$ cat src/rtl/mips_datapath.sv
// mips_datapath: single-cycle MIPS-subset core; clk/reset in, pc drives the instruction ROM, instruction comes back the same cycle, result is the ALU/write-back value
module mips_datapath #(
  parameter logic [31:0] RESET_PC = 32'h0000_0000
) (
  input  logic        clk,
  input  logic        reset,
  input  logic [31:0] instruction,
  output logic [31:0] pc,
  output logic [31:0] result
);
  logic [31:0] r_pc;
  logic [31:0] r_regs [32];
  logic [5:0]  w_op, w_fn;
  logic [4:0]  w_rs, w_rt, w_rd, w_dst;
  logic [31:0] w_a, w_b, w_sext, w_zext, w_opb, w_alu, w_pc4, w_npc;
  logic        w_rtype, w_rok, w_addi, w_andi, w_ori, w_beq, w_bne, w_j;
  logic        w_sub, w_and, w_or, w_slt, w_we, w_take;
  assign w_op    = instruction[31:26];
  assign w_rs    = instruction[25:21];
  assign w_rt    = instruction[20:16];
  assign w_rd    = instruction[15:11];
  assign w_fn    = instruction[5:0];
  assign w_sext  = {{16{instruction[15]}}, instruction[15:0]};
  assign w_zext  = {16'h0000, instruction[15:0]};
  assign w_a     = w_rs == 5'd0 ? '0 : r_regs[w_rs];
  assign w_b     = w_rt == 5'd0 ? '0 : r_regs[w_rt];
  assign w_rtype = w_op == 6'h00;
  assign w_addi  = w_op == 6'h08;
  assign w_andi  = w_op == 6'h0C;
  assign w_ori   = w_op == 6'h0D;
  assign w_beq   = w_op == 6'h04;
  assign w_bne   = w_op == 6'h05;
  assign w_j     = w_op == 6'h02;
  assign w_rok   = w_rtype && (w_fn == 6'h20 || w_fn == 6'h22 || w_fn == 6'h24 || w_fn == 6'h25 || w_fn == 6'h2A);
  assign w_sub   = (w_rtype && w_fn == 6'h22) || w_beq || w_bne;
  assign w_and   = (w_rtype && w_fn == 6'h24) || w_andi;
  assign w_or    = (w_rtype && w_fn == 6'h25) || w_ori;
  assign w_slt   = w_rtype && w_fn == 6'h2A;
  assign w_opb   = (w_rtype || w_beq || w_bne) ? w_b : (w_andi || w_ori) ? w_zext : w_sext;
  assign w_alu   = w_j   ? '0 :
                   w_sub ? w_a - w_opb :
                   w_and ? w_a & w_opb :
                   w_or  ? w_a | w_opb :
                   w_slt ? {31'd0, $signed(w_a) < $signed(w_opb)} :
                           w_a + w_opb;
  assign result  = reset ? '0 : w_alu;
  assign w_we    = w_rok || w_addi || w_andi || w_ori;
  assign w_dst   = w_rtype ? w_rd : w_rt;
  assign w_pc4   = r_pc + 32'd4;
  assign w_take  = (w_beq && w_a == w_b) || (w_bne && w_a != w_b);
  assign w_npc   = w_j    ? {w_pc4[31:28], instruction[25:0], 2'b00} :
                   w_take ? w_pc4 + {w_sext[29:0], 2'b00} :
                            w_pc4;
  assign pc      = r_pc;
  always_ff @(posedge clk) begin
    if (reset) begin
      r_pc <= RESET_PC;
      for (int i = 0; i < 32; i++) r_regs[i] <= '0;
    end else begin
      r_pc <= w_npc;
      if (w_we && w_dst != 5'd0) r_regs[w_dst] <= w_alu;
    end
  end
endmodule

$ cat config.mk
export PLATFORM = asap7
export DESIGN_NAME = mips_datapath
export DESIGN_NICKNAME = d
export VERILOG_FILES = /design/src/rtl/mips_datapath.sv
export SDC_FILE = /design/constraint.sdc
export NUM_CORES = 2
export LEC_CHECK = 0
export BUFFER_PORTS_ARGS = -buffer_cell BUFx2_ASAP7_75t_R
export CAP_MARGIN = 20
export CORE_MARGIN = 1
export CORE_UTILIZATION = 58
export CORNER = TC
export CTS_CLUSTER_SIZE = 40
export DETAILED_ROUTE_END_ITERATION = 10
export GPL_TIMING_DRIVEN = 0
export HOLD_SLACK_MARGIN = 15.0
export PLACE_DENSITY_LB_ADDON = 0.05
export SYNTH_ARGS = -nofsm -noshare
export SYNTH_HDL_FRONTEND = slang
export SYNTH_SLANG_ARGS = --single-unit
$ cat constraint.sdc
# times in ps, capacitances in fF
create_clock -name clk -period 1180 [get_ports clk]
set_input_delay 236 -clock clk [delete_from_list [all_inputs] [get_ports clk]]
set_output_delay 236 -clock clk [all_outputs]
set_load 2 [all_outputs]
# Word-level counts from Yosys, hierarchy flattened
# Memory sizes are Yosys's and may differ from the RTL's.
# Index checks and enable logic that the tools add are counted.
[word_totals]
register_bits = 32
n_memories = 1
mem_bits_rw = 1024
[op_classes]
n_addsub = 4
bitwise_logic = 2
mux = 21
reduce_logical = 29
n_lt_le_gt_ge = 1
eq_ne = 13
[mem_list]
columns = ["memory", "depth", "word_bits", "read_ports", "rd_clocked_by_memory_dff", "wr", "line", "source"]
rows = [
  ["r_regs", 32, 32, 2, 0, 32, "12", "logic [31:0] r_regs [32];"],
]
[op_table]
columns = ["operator", "count"]
rows = [
  ["two-way mux 32 bit", 13],
  ["adder 32 bit", 2],
  ["adder 32 x 3 -> 32 bit (second input constant)", 1],
  ["AND 32 bit", 1],
  ["== test 32 bit", 1],
  ["less-than comparator 32 bit", 1],
  ["!= test 32 bit", 1],
  ["bitwise OR 32 bit", 1],
  ["OR reduction 32 bit", 1],
  ["subtractor 32 bit", 1],
  ["== test 6 bit (second input constant)", 5],
  ["== test 6 x 4 -> 1 bit (second input constant)", 3],
  ["logical OR 1 bit", 15],
  ["== test 6 x 3 -> 1 bit (second input constant)", 2],
  ["zero test 5 bit", 2],
  ["two-way mux 5 bit", 2],
  ["logical AND 1 bit", 8],
  ["== test 6 x 2 -> 1 bit (second input constant)", 1],
  ["zero test 6 bit", 1],
  ["two-way mux 1 bit", 6],
  ["nonzero test 5 bit", 1],
  ["OR reduction 2 bit", 1],
]

# Depth between registers and ports, before layout
[depth]
depth_word = 15
depth_mapped = 25

# Worst setup path before layout
# No wires, ideal clock.
[synth_path]
kind = "input port to output port"
start = "input port instruction[21]"
end = "output port result[0]"
arrival_ps = 926.9
t_required_ps = 944.0
stages = 23
setup_slack_ps = 17.1
cell_sequence = "BUFx2 -> BUFx2 -> BUFx2 -> BUFx2 -> OA211x2 -> OR3x1 -> OA211x2 -> OAI21x1 -> OA21x2 -> XNOR2x2 -> OR4x1 -> OR3x1 -> OR4x1 -> OA22x2 -> AO21x1 -> OA21x2 -> MAJx2 -> FAx1 -> OA21x2 -> OAI21x1 -> OA211x2 -> BUFx2 -> AND2x2"
[synth_between]
elab_chain_len = 9
[synth_rtl]
columns = ["element", "line", "source"]
rows = [
  ["start: declaration", "7", "input logic [31:0] instruction,"],
  ["memory read (32 x 32 bit) or zero test 5 bit (tied branches)", "--", ""],
  ["two-way mux 32 bit *", "25", "assign w_a = w_rs == 5'd0 ? '0 : r_regs[w_rs];"],
  ["adder 32 bit or less-than comparator 32 bit (tied branches)", "45, 44", ""],
  ["two-way mux 32 bit", "44", "w_slt ? {31'd0, $signed(w_a) < $signed(w_opb)} :"],
  ["two-way mux 32 bit", "43", "w_or ? w_a | w_opb :"],
  ["two-way mux 32 bit", "42", "w_and ? w_a & w_opb :"],
  ["two-way mux 32 bit *", "41", "w_sub ? w_a - w_opb :"],
  ["two-way mux 32 bit *", "40", "assign w_alu = w_j ? '0 :"],
  ["two-way mux 32 bit *", "46", "assign result = reset ? '0 : w_alu;"],
  ["end: declaration", "9", "output logic [31:0] result"],
]
# Mark *: on every way between the ends. The rest lies on a longest branch, timed or not.

# Worst setup path in the final report
[layout_path]
start = "input port instruction[24]"
end = "output port result[0]"
# The elaborated chain is that of the path after synthesis.

==> report_table.html <==
<table>
<tr><th>Metric</th><th>Value</th></tr>
<tr><th colspan="2">CTS</th></tr>
<tr><td>Clock latency of the later-clocked register in the worst-skew pair</td><td>112 ps</td></tr>
<tr><td>Post-cts hold buffer count</td><td>0</td></tr>
<tr><td>Number of buffers created by CTS</td><td>58</td></tr>
<tr><td>Clock Root Buffer</td><td>BUFx16f_ASAP7_75t_R</td></tr>
<tr><td>TritonCTS clock tree</td><td>done</td></tr>
<tr><td>Number of sinks on the clock net</td><td>slightly above 1k</td></tr>
<tr><td>H-tree depth reported by CTS</td><td>2</td></tr>
<tr><td>Clock transition at the registers of the reported paths</td><td>17 ps</td></tr>
<tr><td>Number of buffers on the longest clock path</td><td>3</td></tr>
<tr><th colspan="2">GRT</th></tr>
<tr><td>Vias in the first global route</td><td>roughly 85k</td></tr>
<tr><td>Leftover overflow at the end of global routing</td><td>0</td></tr>
<tr><td>First-pass GRT wire length</td><td>around 73000 um</td></tr>
<tr><td>Pin count of the biggest net entering global routing</td><td>26</td></tr>
<tr><td>Global-route total usage across every layer</td><td>0.334</td></tr>
<tr><th colspan="2">Worst setup path</th></tr>
<tr><td>Most Frequent Cell on Critical Path</td><td>OA21x2_ASAP7_75t_R</td></tr>
<tr><td>R2R Setup Slk</td><td>about 370 ps</td></tr>
<tr><td>Critical path class</td><td>input pin to output port</td></tr>
<tr><td>CP endpoint kind</td><td>output port</td></tr>
<tr><td>Data arrival, critical path</td><td>roughly 1000 ps</td></tr>
<tr><td>Slowest stage cell on the critical path</td><td>BUFx2_ASAP7_75t_R</td></tr>
<tr><td>Biggest fanout along the worst timing path</td><td>10</td></tr>
<tr><td>Critical Path, Cell by Cell</td><td>BUFx2, BUFx2, BUFx3, OA21x2, AO21x1, AOI21x1, XNOR2x2, BUFx4f, NAND2x2, OR3x1, OR4x1, OA22x2, AO21x1, OA21x2, MAJx2, FAx1, OA21x2, OAI21x1, OA211x2, AND2x4, BUFx6f</td></tr>
<tr><td>Required time of the critical path</td><td>944 ps</td></tr>
<tr><td>Type of origin of the critical path</td><td>input pin</td></tr>
<tr><td>Max incr delay on CP</td><td>around 72 ps</td></tr>
<tr><th colspan="2">Timing</th></tr>
<tr><td>Part of the cycle the worst path needs</td><td>1.03</td></tr>
<tr><td>Pins Over Slew Limit</td><td>0</td></tr>
<tr><td>Final Worst Setup Slack</td><td>-41.1 ps</td></tr>
<tr><td>Minimum hold slack</td><td>approximately 53 ps</td></tr>
<tr><td>Max_slew headroom</td><td>0.420</td></tr>
<tr><td>Fmax</td><td>just over 0.8 GHz</td></tr>
<tr><td>Final critical-path required period</td><td>1221 ps</td></tr>
<tr><td>Actual slew at the worst max-slew pin</td><td>roughly 190 ps</td></tr>
<tr><td>Total negative slack for setup checks</td><td>-215 ps</td></tr>
<tr><td>Setup repair after global routing missed its margin</td><td>true</td></tr>
<tr><td>Hold violation total from the final report</td><td>0</td></tr>
<tr><td>Setup-failing EPs final</td><td>14</td></tr>
<tr><td>Post-Route Skew</td><td>16.1 ps</td></tr>
<tr><th colspan="2">Logic synthesis</th></tr>
<tr><td>Most common flop cell mapped by yosys</td><td>DFFHQNx1_ASAP7_75t_R</td></tr>
<tr><td>Proportion of synthesized flip-flops having asynchronous set or reset</td><td>0</td></tr>
<tr><td>Number of library cell types mapped by synthesis</td><td>47</td></tr>
<tr><td>Top cells by area, synth</td><td>DFFHQNx1_ASAP7_75t_R (28%), OA211x2_ASAP7_75t_R (8.9%), AO21x1_ASAP7_75t_R (8.5%)</td></tr>
<tr><td>Sequential element share of the synthesized area</td><td>0.282</td></tr>
<tr><td>Post-synthesis sequential element count</td><td>~1k</td></tr>
<tr><td>Most frequent cells after synthesis</td><td>AO21x1_ASAP7_75t_R (1022), DFFHQNx1_ASAP7_75t_R (1022), NAND2x1_ASAP7_75t_R (913), INVx1_ASAP7_75t_R (876), BUFx2_ASAP7_75t_R (846)</td></tr>
<tr><td>Synthesized area per cell</td><td>about 0.12 um^2</td></tr>
<tr><td>Number of warnings printed during yosys synthesis</td><td>1</td></tr>
<tr><td>Cell Area, Synth</td><td>around 0.0011 mm^2</td></tr>
<tr><td>Number of standard cells after synthesis</td><td>between 9k and 10k</td></tr>
<tr><td>Leading area contributor after synthesis</td><td>DFFHQNx1_ASAP7_75t_R</td></tr>
<tr><td>Area share of the leading cell type in the synthesized netlist</td><td>0.282</td></tr>
<tr><th colspan="2">Worst hold path</th></tr>
<tr><td>Worst hold-check path type</td><td>flip-flop to flip-flop</td></tr>
<tr><th colspan="2">Floorplanning</th></tr>
<tr><td>Die outline area</td><td>~0.0020 mm^2</td></tr>
<tr><td>Vertical die dimension</td><td>roughly 45 um</td></tr>
<tr><td>Die W</td><td>around 45 um</td></tr>
<tr><td>Row count</td><td>about 160</td></tr>
<tr><td>I/O pin cnt</td><td>~100</td></tr>
<tr><td>Floorplan Core Area</td><td>between 0.0015 and 0.002 mm^2</td></tr>
<tr><td>Effective utilization at floorplan</td><td>0.584</td></tr>
<tr><th colspan="2">Drt</th></tr>
<tr><td>M3 WL post-DR</td><td>approximately 22000 um</td></tr>
<tr><td>M4 wire length</td><td>13800 um</td></tr>
<tr><td>DRC violation count after routing</td><td>0</td></tr>
<tr><td>Via density per instance</td><td>11.5</td></tr>
<tr><td>Detailed-routing wirelength on M2</td><td>13000 um</td></tr>
<tr><td>Count of nets left with antenna violations after detail routing</td><td>0</td></tr>
<tr><td>Routed wire length</td><td>59400 um</td></tr>
<tr><td>Per-cell routed wire length</td><td>about 6 um</td></tr>
<tr><td>Via total after detailed routing</td><td>113k</td></tr>
<tr><td>1st-pass router iterations</td><td>8</td></tr>
<tr><td>DR iter-0 viols</td><td>4721</td></tr>
<tr><th colspan="2">Flow run</th></tr>
<tr><td>Maximum capacitance violations</td><td>0</td></tr>
<tr><th colspan="2">Power and ir drop</th></tr>
<tr><td>Static Leak</td><td>roughly 1100 nW</td></tr>
<tr><td>Worst IR drop on VDD</td><td>1640 uV</td></tr>
<tr><td>Total power density per cell area</td><td>~2600 mW/mm^2</td></tr>
<tr><th colspan="2">Cells and area</th></tr>
<tr><td>Number of inserted filler cells in the final layout</td><td>roughly 10k</td></tr>
<tr><td>Fraction of final layout cells sized beyond drive strength 1</td><td>0.384</td></tr>
<tr><td>Area delta synth-&gt;final</td><td>9.09%</td></tr>
<tr><td>Number of nets in the layout</td><td>roughly 9.4k</td></tr>
<tr><td>Total inserted antenna cells</td><td>0</td></tr>
<tr><th colspan="2">Outcome</th></tr>
<tr><td>Status</td><td>complete, but fails checks</td></tr>
<tr><td>Violations in the final reports</td><td>negative setup slack</td></tr>
<tr><th colspan="2">Placed design</th></tr>
<tr><td>Placed wire-length estimate</td><td>~44000 um</td></tr>
<tr><td>Final GP Congestion</td><td>0.892</td></tr>
<tr><td>Worst slack, placed</td><td>-288 ps</td></tr>
<tr><td>Count of input and output buffers</td><td>78</td></tr>
</table>
## report_power, final
part           total [mW]  internal [mW]  switching, mW
Clock               0.991          0.568          0.422
Sequential           1.03           1.03        0.00308
Combinational       0.977          0.339          0.637
Total                3.00           1.94           1.06
## final timing paths
check,start,to,cells after the start
max,instruction[24],result[0],21
max reg2reg,r_regs[23][23]$_SDFFCE_PN0P_,r_regs[27][0]$_SDFFCE_PN0P_,21
min,r_regs[16][10]$_SDFFCE_PN0P_,r_regs[16][10]$_SDFFCE_PN0P_,1
min reg2reg,r_regs[16][10]$_SDFFCE_PN0P_,r_regs[16][10]$_SDFFCE_PN0P_,1
## per-layer routing
layer | share of wire | up-vias | GRT usage
M7 | 0.0070 | - | 0.00447
M4 | 0.23 | 5418 | 0.300
M3 | 0.37 | 17100 | 0.556
M1 | - | 32700 | -
M5 | 0.13 | 1472 | 0.238
M6 | 0.038 | 169 | 0.0452
M2 | 0.22 | 55800 | 0.562
## repair_timing
| item | CTS | global route |
|---|---|---|
| cloned | 3 | 9 |
| pin swaps | 69 | 70 |
| gates resized for setup | 814 | 155 |
| setup endpoints to repair | 29 | 23 |
| setup buffers | 87 | 84 |
## registers in the layout, summed over array words and instances, names as in the netlist
name    cells
pc         30
r_regs    992
## per-stage QoR
step | utilization | instances | instance area [um^2] | total power [mW]
final | 0.638 | 9798 | 1150 | 3.00
after global routing | 0.638 | 9798 | 1150 | 2.98
after CTS | 0.630 | 9719 | 1140 | 2.89
after detailed placement | 0.594 | 9528 | 1070 | 1.92
after global placement | 0.594 | 9528 | 1070 | 1.91
after floorplan | - | 9057 | 1060 | 1.67
## final cells by class
cell class | instances | area, um^2 | share of cell area
tie cells | 2 | 0.0875 | 0.0000760
clock buffers | 85 | 29.6 | 0.0257
well taps | 393 | 11.5 | 0.00995
flip-flops and latches | 1022 | 298 | 0.259
repair buffers | 261 | 23.8 | 0.0206
inverters | 878 | 38.7 | 0.0336
clock inverters | 23 | 3.37 | 0.00292
multi-input cells | 6256 | 655 | 0.569
plain buffers | 878 | 91.8 | 0.0797
## cell families after synthesis
| group | count (synthesis) | synth area share |
|---|---|---|
| AO/OA/AOI/OAI | 3683 | 0.388 |
| AND/OR/NAND/NOR | 2379 | 0.201 |
| buffers and inverters | 1777 | 0.0994 |
| flip-flops | 1022 | 0.282 |
| XOR/XNOR | 156 | 0.0237 |
| adder cells (fa/ha/maj) | 38 | 0.00500 |
| other | 1 | 0.0000414 |
## critical path: cells and delay by family
kind / cells / cell delay [ps]
AO/OA/AOI/OAI: 9 / 283
XOR/XNOR: 1 / 38
adder cells (fa/ha/maj): 2 / 57
buffers and inverters: 5 / 226
AND/OR/NAND/NOR: 4 / 117
## placed cells by master, fill, tap and decap left out, types with 28 or more instances in the layout
master,Yosys,routed
OR2x2_ASAP7_75t_R,68,68
OAI21x1_ASAP7_75t_R,366,366
NAND2x1_ASAP7_75t_R,913,903
OA21x2_ASAP7_75t_R,721,721
BUFx6f_ASAP7_75t_R,0,121
AO32x1_ASAP7_75t_R,270,265
OA211x2_ASAP7_75t_R,809,809
BUFx2_ASAP7_75t_R,846,593
AO221x1_ASAP7_75t_R,79,77
OR4x1_ASAP7_75t_R,48,48
BUFx3_ASAP7_75t_R,48,244
OR3x1_ASAP7_75t_R,504,503
BUFx4f_ASAP7_75t_R,5,109
BUFx24_ASAP7_75t_R,0,57
AND2x2_ASAP7_75t_R,392,383
INVx1_ASAP7_75t_R,876,871
AOI21x1_ASAP7_75t_R,84,84
XNOR2x2_ASAP7_75t_R,140,140
AO222x2_ASAP7_75t_R,63,63
AND3x1_ASAP7_75t_R,216,210
AOI221x1_ASAP7_75t_R,30,30
NOR2x1_ASAP7_75t_R,157,154
AOI211x1_ASAP7_75t_R,28,28
MAJx2_ASAP7_75t_R,34,34
AND4x1_ASAP7_75t_R,30,29
AO21x1_ASAP7_75t_R,1022,1010
OAI22x1_ASAP7_75t_R,99,99
DFFHQNx1_ASAP7_75t_R,1022,1022
BUFx12f_ASAP7_75t_R,0,80
No activity file was read; power rests on OpenSTA's default activity.
